--- config.mk ---
export PLATFORM = ihp-sg13g2
export DESIGN_NAME = ov7670_stream_gen
export DESIGN_NICKNAME = d
export VERILOG_FILES = /design/src/rtl/ov7670_stream_gen.sv
export SDC_FILE = /design/constraint.sdc
export NUM_CORES = 1
export LEC_CHECK = 0
export BUFFER_PORTS_ARGS = -buffer_cell sg13g2_buf_4
export CAP_MARGIN = 20
export CORE_MARGIN = 20
export CORE_UTILIZATION = 45
export CTS_BUF_LIST = sg13g2_buf_4 sg13g2_buf_8
export CTS_CLUSTER_SIZE = 6
export DETAILED_ROUTE_END_ITERATION = 10
export PLACE_DENSITY = 0.67
export RECOVER_POWER = 25
export REMOVE_ABC_BUFFERS = 1
export SLEW_MARGIN = 20
export SYNTH_ARGS = -nofsm -noshare
export SYNTH_HDL_FRONTEND = slang
export SYNTH_SLANG_ARGS = --single-unit
--- constraint.sdc ---
create_clock -name clk -period 1.65 [get_ports clk]
set_input_delay 0 -clock clk [delete_from_list [all_inputs] [get_ports clk]]
set_output_delay 0 -clock clk [all_outputs]
set_load 0.01 [all_outputs]
--- src/rtl/ov7670_stream_gen.sv ---
// ov7670_stream_gen: OV7670-style pclk/vsync/href/byte-bus transmitter carrying an RGB565 test pattern.
// Every output except ov_pclk is registered and moves only on clk edges where ov_pclk falls.
module ov7670_stream_gen #(
    parameter int H_ACTIVE    = 640,
    parameter int V_ACTIVE    = 480,
    parameter int H_BLANK     = 144,
    parameter int VSYNC_LINES = 3,
    parameter int V_BACK      = 17,
    parameter int V_FRONT     = 10
) (
    input  logic        clk,
    input  logic        reset,
    input  logic        enable,
    input  logic [1:0]  pattern_sel,
    input  logic [15:0] solid_color,
    output logic        ov_pclk,
    output logic        vsync,
    output logic        href,
    output logic [7:0]  ov7670_data,
    output logic        frame_done,
    output logic [7:0]  frame_cnt,
    output logic        busy
);
    localparam int LINE_T = 2 * H_ACTIVE + H_BLANK;
    localparam int HREF_T = 2 * H_ACTIVE;
    localparam int BAR_B  = H_ACTIVE / 4;
    localparam int LM1    = VSYNC_LINES > V_BACK ? VSYNC_LINES : V_BACK;
    localparam int LM2    = V_ACTIVE > V_FRONT ? V_ACTIVE : V_FRONT;
    localparam int LMAX   = LM1 > LM2 ? LM1 : LM2;
    localparam int CW     = $clog2(LINE_T);
    localparam int LW     = $clog2(LMAX + 1);
    localparam int BW     = $clog2(BAR_B);

    localparam logic [CW-1:0] COL_LAST = CW'(LINE_T - 1);
    localparam logic [BW-1:0] BAR_LAST = BW'(BAR_B - 1);
    localparam logic [LW-1:0] VS_LAST  = LW'(VSYNC_LINES - 1);
    localparam logic [LW-1:0] VB_LAST  = LW'(V_BACK - 1);
    localparam logic [LW-1:0] VA_LAST  = LW'(V_ACTIVE - 1);
    localparam logic [LW-1:0] VF_LAST  = LW'(V_FRONT - 1);

    localparam logic [15:0] BARS [8] = '{16'hFFFF, 16'hFFE0, 16'h07FF, 16'h07E0,
                                         16'hF81F, 16'hF800, 16'h001F, 16'h0000};

    typedef enum logic [2:0] {IDLE, VSYNC, VBACK, ACTIVE, VFRONT} state_t;

    state_t        state_q, state_d, nxt;
    logic          pclk_q;
    logic [CW-1:0] col_q, col_d;
    logic [LW-1:0] line_q, line_d, plast;
    logic [2:0]    bar_q, bar_d;
    logic [BW-1:0] bcnt_q, bcnt_d;
    logic [1:0]    pat_q, pat_d;
    logic [15:0]   solid_q, solid_d, pix;
    logic          vsync_q, vsync_d, href_q, href_d, done_q, done_d, busy_q, busy_d;
    logic [7:0]    data_q, data_d, cnt_q, cnt_d;
    logic          col_last, line_last, frame_end, start;

    assign plast = state_q == VSYNC  ? VS_LAST :
                   state_q == VBACK  ? VB_LAST :
                   state_q == ACTIVE ? VA_LAST : VF_LAST;
    assign nxt   = state_q == VSYNC  ? VBACK :
                   state_q == VBACK  ? ACTIVE :
                   state_q == ACTIVE ? VFRONT :
                   enable            ? VSYNC : IDLE;

    assign col_last  = col_q == COL_LAST;
    assign line_last = line_q == plast;
    assign frame_end = state_q == VFRONT && col_last && line_last;
    // Pattern inputs are captured whenever a frame begins, fresh or back-to-back.
    assign start     = enable && (state_q == IDLE || frame_end);

    always_comb begin
        state_d = state_q;
        col_d   = col_q;
        line_d  = line_q;
        bar_d   = bar_q;
        bcnt_d  = bcnt_q;
        pat_d   = pat_q;
        solid_d = solid_q;
        vsync_d = vsync_q;
        href_d  = href_q;
        data_d  = data_q;
        busy_d  = busy_q;
        cnt_d   = cnt_q;
        done_d  = 1'b0;
        pix     = 16'h0000;
        if (pclk_q) begin
            if (state_q != IDLE) begin
                col_d  = col_last ? '0 : col_q + 1'b1;
                line_d = !col_last ? line_q : line_last ? '0 : line_q + 1'b1;
                if (col_last && line_last) state_d = nxt;
                if (frame_end) begin
                    done_d = 1'b1;
                    cnt_d  = cnt_q + 1'b1;
                end
            end else if (enable) begin
                state_d = VSYNC;
            end
            if (start) begin
                pat_d   = pattern_sel;
                solid_d = solid_color;
            end
            // Bar index tracks the byte being presented, so no division by bar width is needed.
            bar_d   = col_d == '0 ? '0 : bcnt_q == BAR_LAST ? bar_q + 1'b1 : bar_q;
            bcnt_d  = (col_d == '0 || bcnt_q == BAR_LAST) ? '0 : bcnt_q + 1'b1;
            pix     = pat_q == 2'd0 ? BARS[bar_d] :
                      pat_q == 2'd1 ? {8'(line_d), 8'(col_d >> 1)} : solid_q;
            vsync_d = state_d == VSYNC;
            busy_d  = state_d != IDLE;
            href_d  = state_d == ACTIVE && int'(col_d) < HREF_T;
            data_d  = !href_d ? 8'h00 : col_d[0] ? pix[7:0] : pix[15:8];
        end
    end

    always_ff @(posedge clk or posedge reset) begin
        if (reset) begin
            state_q <= IDLE;
            pclk_q  <= 1'b0;
            col_q   <= '0;
            line_q  <= '0;
            bar_q   <= '0;
            bcnt_q  <= '0;
            pat_q   <= '0;
            solid_q <= '0;
            vsync_q <= 1'b0;
            href_q  <= 1'b0;
            data_q  <= '0;
            done_q  <= 1'b0;
            busy_q  <= 1'b0;
            cnt_q   <= '0;
        end else begin
            state_q <= state_d;
            pclk_q  <= ~pclk_q;
            col_q   <= col_d;
            line_q  <= line_d;
            bar_q   <= bar_d;
            bcnt_q  <= bcnt_d;
            pat_q   <= pat_d;
            solid_q <= solid_d;
            vsync_q <= vsync_d;
            href_q  <= href_d;
            data_q  <= data_d;
            done_q  <= done_d;
            busy_q  <= busy_d;
            cnt_q   <= cnt_d;
        end
    end

    assign ov_pclk     = pclk_q;
    assign vsync       = vsync_q;
    assign href        = href_q;
    assign ov7670_data = data_q;
    assign frame_done  = done_q;
    assign frame_cnt   = cnt_q;
    assign busy        = busy_q;
endmodule

==> results of run 1 <==
report_power, final:
part / internal, mW / total [mW] / switching (mW)
clock network: 0.742 / 1.23 / 0.483
logic: 0.501 / 1.02 / 0.523
registers: 2.80 / 2.94 / 0.142
critical path, stage by stage (launching register included):
cell      delay, ps
dfrbpq_1        180
nand4_1         180
buf_2           160
nand2b_2        120
o21ai_1         170
a221oi_1        140
buf_2           140
nor2_2          160
nand3b_1        130
o21ai_1          90
layout by cell type, fill, tap and decap left out, types with 10 or more instances in the layout:
cell type      netlist  routed
nor3_1              12      12
nor2_1              17      16
nand4_1             11      11
xnor2_1             25      25
buf_4               13      44
o21ai_1             42      42
a21oi_1             18      18
and2_1              16      15
mux2_1              23      23
buf_1               17      76
dlygate4sd3_1        0      19
nand2_1             35      34
nor2b_1             19      18
nand3_1             18      18
a221oi_1            24      24
buf_8                6      20
dfrbpq_1            73      71
inv_1               17      24
nand2b_1            11      11
a21o_1              10      10
per-layer routing:
layer / GRT usage / share of wire
Metal4: 0 / 0.035
Metal2: 0.173 / 0.52
Metal5: 0 / 0.0063
Metal3: 0.106 / 0.44
final timing paths:
path | endpoint | slack, ps
setup / recovery | bcnt_q[5] | 50
hold / removal | col_q[9] | 230
setup reg to reg | bcnt_q[5] | 50
hold reg to reg | frame_cnt[7] | 280
max in group asynchronous | href | 920
min in group clk | solid_q[11] | 240
area by class of cell:
| cell class | instances | share of cell area |
|---|---|---|
| inverter | 17 | 0.00969 |
| sequential | 73 | 0.375 |
| multi-input combinational | 339 | 0.395 |
| timing repair buffer | 152 | 0.175 |
| clock inverter | 7 | 0.00399 |
| clock buffer | 17 | 0.0410 |
metrics by stage:
step | utilization | instance area, µm²
after global routing | 0.557 | 9550
after detailed placement | 0.502 | 8600
after floorplan | - | 7410
final | 0.557 | 9550
after global placement | 0.502 | 8600
after CTS | 0.546 | 9360
flip-flops by register name (all words and copies together) (netlist names), 2 cells and up:
| name | cells |
|---|---|
| pat_q | 2 |
| frame_cnt | 8 |
| solid_q | 16 |
| bar_q | 3 |
| col_q | 11 |
| ov7670_data | 8 |
| state_q | 3 |
| line_q | 9 |
| bcnt_q | 8 |
cells by family after synthesis:
family / count (synthesis) / synth area share
flip-flops: 73 / 0.445
buffers and inverters: 65 / 0.0905
AND/OR/NAND/NOR: 183 / 0.218
multiplexers: 23 / 0.0519
XOR/XNOR: 34 / 0.0614
AO/OA/AOI/OAI: 99 / 0.134
repair_timing:
| action | CTS | global route |
|---|---|---|
| gates resized for setup | 3 | 16 |
| hold buffers | 19 | 0 |
| endpoints found under the setup margin | 8 | 25 |
| endpoints found under the hold margin | 20 | 0 |
| pin swaps | 0 | 25 |
| setup buffers | 0 | 17 |
| cloned | 0 | 0 |
==> impl_metrics.ini, run 1 <==
[critical_path]
reg2reg_depth = 9
critPathLaunchType = flop
startpoint = col_q[2]
cp_max_fo = 7
cp-end-kind = flop
required_ps = 1850
critPathKind = flop to flop
rr_startpoint = col_q[2]
critPathArrivalTime_ps = 1800

[clocking]
clk_pin_slew_worst_paths_ps = 30
clk_path_buf_depth = 2
clock_latency_ps = 330
h-tree-depth = 4
cts_tree = done
cts_buffers = 17
cts_sinks = 73
cts_root_buf = buf_4

[grt]
grt_pass1_vias = 3737
antenna_found_initial = 0
grtUsageTotal = 0.0680
grt_max_degree = 17
grt_pass1_wl_um = 23700
gr-total-overflow = 0

[synthesis]
yosysSeqAreaShare = 0.445
ys_types = 35
yosysWarnings = 1
synth_common_cells = 73 x dfrbpq_1, 42 x o21ai_1, 35 x nand2_1
syn_area_um2 = 8040
synth_most_common_cell = dfrbpq_1
synth-seq-cells = 73
synthFlopType = dfrbpq_1
postSynthCellCount = 477
synthTopCellsByArea = dfrbpq_1 44%, mux2_1 5.2%, o21ai_1 4.7%
synth_top_area_share = 0.445
synth_area_per_cell_um2 = 16.9
synth_top_area_cell = dfrbpq_1

[drt]
drc = 0
avgViaCountPerCell = 6.26
dr_wl_metal3_um = 6690
wirelength_metal2_um = 7970
wl_um = 15300
first_pass_iters = 4
drt_iter0_drc = 169
wl_metal4_um = 533
ant_nets = 0
route.vias.total = 3786
drt-wirelength-per-cell_um = 25.3

[sta]
grt_setup_unrepaired = true
setup_slack_ps = 54.4
max_freq_ghz = 0.627
maxSlewViolCount = 0
hold_viol = 0
holdWs_ps = 228
fin_crit_sh = 0.967
final.setup.tns_ps = 0
clock-skew-final_ps = 6.27
period_needed_ps = 1600
tightest_slew_ps = 292
slew_headroom = 0.884
drv_fanout = 1
setup_viol = 0

[placement]
gp_congestion = 0.521
port_buffers = 41
dp_hpwl_um = 11700
dp_cells = 545
place_ws_ps = -55.0

[floorplan]
die_y_um = 174
taps = 0
core_um2 = 17100
dieWidth_um = 174
dieArea_um2 = 30200
rows = 34
io_pins = 42
initial_core_util = 0.469

[finish]
num-fill-cells = 925
nets = 621
drive_gt1_frac = 0.152
multi_input_comb_area_um2 = 3770
ff_latch_area_um2 = 3580
final_cells = 605
diodes = 0
area_growth_pct = 18.8

[power_and_ir_drop]
power_density_nw_per_um2 = 543
power_leakage_nw = 539
irDropWorstVdd_mv = 9.89
power_mw = 5.19

[hold_path]
hold_class = input pin to async pin

[status]
outcome = complete, but fails checks
violations = fanout limit

[run]
cap_violations = 0
Power figures use the tool's default switching activity.
==> run 2, diff against run 1 <==
Settings changed: ABC_AREA set to 1.
==> run 2 against run 1 <==
  * The run ends with fanout limit, setup timing unresolved
  * Count of clock-buffer cells in the layout did not move
  * Combinational power shrank 92%
  * Power is 29% lower
  * Final cell count up 5.0%
  * Setup slack got worse by 110 ps
  * Synthesized cell count up 2.3%
  * Fmax decreased by 6.5%
  * Utilization grew 2.6 points
  * Via count decreased by 2.1%
  * Clock skew shrank 1.1 ps
  * Clock power hardly changed
==> impl_metrics.ini, run 2 <==
[sta]
period_needed_ps = 1710
fin_crit_sh = 1.03
drv_fanout = 1
max_freq_ghz = 0.586
maxSlewViolCount = 0
holdWs_ps = 45.5
hold_viol = 0
grt_setup_unrepaired = true
clock-skew-final_ps = 5.17
tightest_slew_ps = 249
slew_headroom = 0.901
setup_slack_ps = -57.0
setup_viol = 13

[critical_path]
crit_buf_inv = 2
required_ps = 1860
critPathKind = flop to flop
cp_max_fo = 6
critPathLaunchType = flop
critPathArrivalTime_ps = 1920
crit_top_cell = nand2_2
critPathMaxStageDelay_ps = 220
cp-end-kind = flop
crit_slowest_cell = nand4_1
critPathTopFamily = simple AND/OR/NAND/NOR gates
cp_cell_sequence = nand2_2 -> nor2_2 -> nand4_1 -> buf_1 -> nor3_2 -> nor3_2 -> nor2_2 -> nand3_1 -> buf_8 -> nand2_2 -> nand2_2 -> nand2_1 -> nand3_1 -> nand2_1

[clocking]
cts_sinks = 73
cts_tree = done
clock_latency_ps = 330
h-tree-depth = 4
cts_root_buf = buf_4
clk_pin_slew_worst_paths_ps = 30
cts_buffers = 17
clk_path_buf_depth = 2

[synthesis]
synth-seq-cells = 73
synth_top_area_cell = dfrbpq_1
ys_types = 32
syn_area_um2 = 7360
synthFlopType = dfrbpq_1
synth_common_cells = 85 x nand2_1, 73 x dfrbpq_1, 65 x nor2_1
synth_area_per_cell_um2 = 15.1
synth_most_common_cell = nand2_1
synthTopCellsByArea = dfrbpq_1 49%, nand2_1 8.4%, nor2_1 6.4%
yosysWarnings = 1
yosysSeqAreaShare = 0.486
postSynthCellCount = 488
synth_top_area_share = 0.486

[grt]
antenna_found_initial = 0
grt_pass1_wl_um = 22600
grtUsageTotal = 0.0694
grt_max_degree = 17
gr-total-overflow = 0
grt_pass1_vias = 3714

[drt]
avgViaCountPerCell = 5.83
drt-wirelength-per-cell_um = 22.9
drt_iter0_drc = 237
drc = 0
wl_um = 14600
first_pass_iters = 4
ant_nets = 0
route.vias.total = 3705

[finish]
finish.utilization = 0.583
regMostFlops = solid_q
area_growth_pct = 26.1
largest_reg_flops = 16
diodes = 0
nets = 651
num-fill-cells = 834
final_cell_mix = 75 x nand2_1, 75 x buf_1, 68 x dfrbpq_1
reg.largest.list = solid_q x16, col_q x11, line_q x9
drive_gt1_frac = 0.205

[power_and_ir_drop]
irDropWorstVdd_mv = 3.49
power_leakage_nw = 479
power_density_nw_per_um2 = 396

[floorplan]
core_um2 = 15900
dieWidth_um = 168
rows = 33
taps = 0
initial_core_util = 0.462
dieArea_um2 = 28200
die_y_um = 168
io_pins = 42

[placement]
dp_hpwl_um = 10900
gp_congestion = 0.498
port_buffers = 41

[hold_path]
hold_class = input pin to flop

[run]
cap_violations = 0

[status]
outcome = complete, but fails checks
violations = fanout limit, setup timing
-- run 2: cell count changes in the layout (fill, tap and decap cells not counted), moves of 11 or more --
| cell | change |
|---|---|
| xnor2_1 | -14 |
| inv_1 | +30 |
| nand3_1 | +11 |
| a221oi_1 | -13 |
| nor2_2 | +12 |
| and2_1 | -14 |
| nand2_2 | +23 |
| a21oi_1 | +11 |
| nand2_1 | +41 |
| nor2_1 | +44 |
| o21ai_1 | -28 |
| nor2b_1 | -12 |
-- run 2: repair_timing --
| action | 4_1_cts | 5_1_grt |
|---|---|---|
| endpoints found under the hold margin | 18 | 0 |
| pin swaps | 5 | 22 |
| resized for setup | 2 | 32 |
| hold buffers | 18 | 0 |
| setup endpoints to repair | 13 | 38 |
| setup buffers | 7 | 16 |
-- run 2: kinds of logic after synthesis --
family / share of synthesized area
XOR/XNOR: 0.0256
flip-flops: 0.486
buffers and inverters: 0.0693
AND/OR/NAND/NOR: 0.297
AO/OA/AOI/OAI: 0.0776
multiplexers: 0.0444
-- run 2: path summary, 6_finish.rpt --
| check | from | end | slack, ps | cells past startpoint |
|---|---|---|---|---|
| max in group asynchronous | reset | col_q[1] | 920 | 4 |
| min in group asynchronous | reset | pat_q[1] | 340 | 3 |
| worst min-delay path | enable | state_q[0] | 50 | 5 |
| worst min register to register | frame_cnt[7] | frame_cnt[7] | 290 | 1 |
| worst max register to register | col_q[1] | ov7670_data[2] | -60 | 14 |
| worst max-delay path | col_q[1] | ov7670_data[2] | -60 | 14 |
-- run 2: final cells by class --
| type | instances | area, µm² | area share |
|---|---|---|---|
| Timing Repair Buffer | 143 | 1590 | 0.171 |
| Multi-Input combinational cell | 346 | 3400 | 0.366 |
| Clock buffer | 17 | 392 | 0.0422 |
| Clock inverter | 7 | 38.1 | 0.00410 |
| Sequential cell | 73 | 3590 | 0.386 |
| Inverter | 49 | 281 | 0.0303 |
-- run 2: worst min-delay path, cell delays in order --
cell	delay, ps
buf_4	60
inv_1	50
o21ai_1	110
nand2_1	70
o21ai_1	40
-- run 2: per-layer routing --
layer	routed length, µm	track usage	vias to the layer above
Metal1	-	-	1941
Metal2	7640	0.175	1670
Metal3	6330	0.110	94
Metal4	602	0.000647	0
Metal5	0	0	-
-- run 2: through the flow --
stage          std cells  power, mW  setup WS, ps  setup TNS [ps]  area, µm²
6_report             635       3.68         -57.0            -459       9280
5_1_grt              635       3.77          -180           -2330       9280
4_1_cts              619       3.71         0.233               0       9000
3_5_place_dp         570       2.44         -53.2            -279       8230
3_3_place_gp         570       2.44          14.7               0       8230
2_1_floorplan        468       2.41          -291           -5450       7130
-- run 2: where the power goes --
group          switching (mW)  total, mW  internal (mW)
clock network           0.489       1.23          0.743
logic                  0.0339     0.0834         0.0494
registers                   0       2.36           2.36
total                   0.523       3.68           3.15
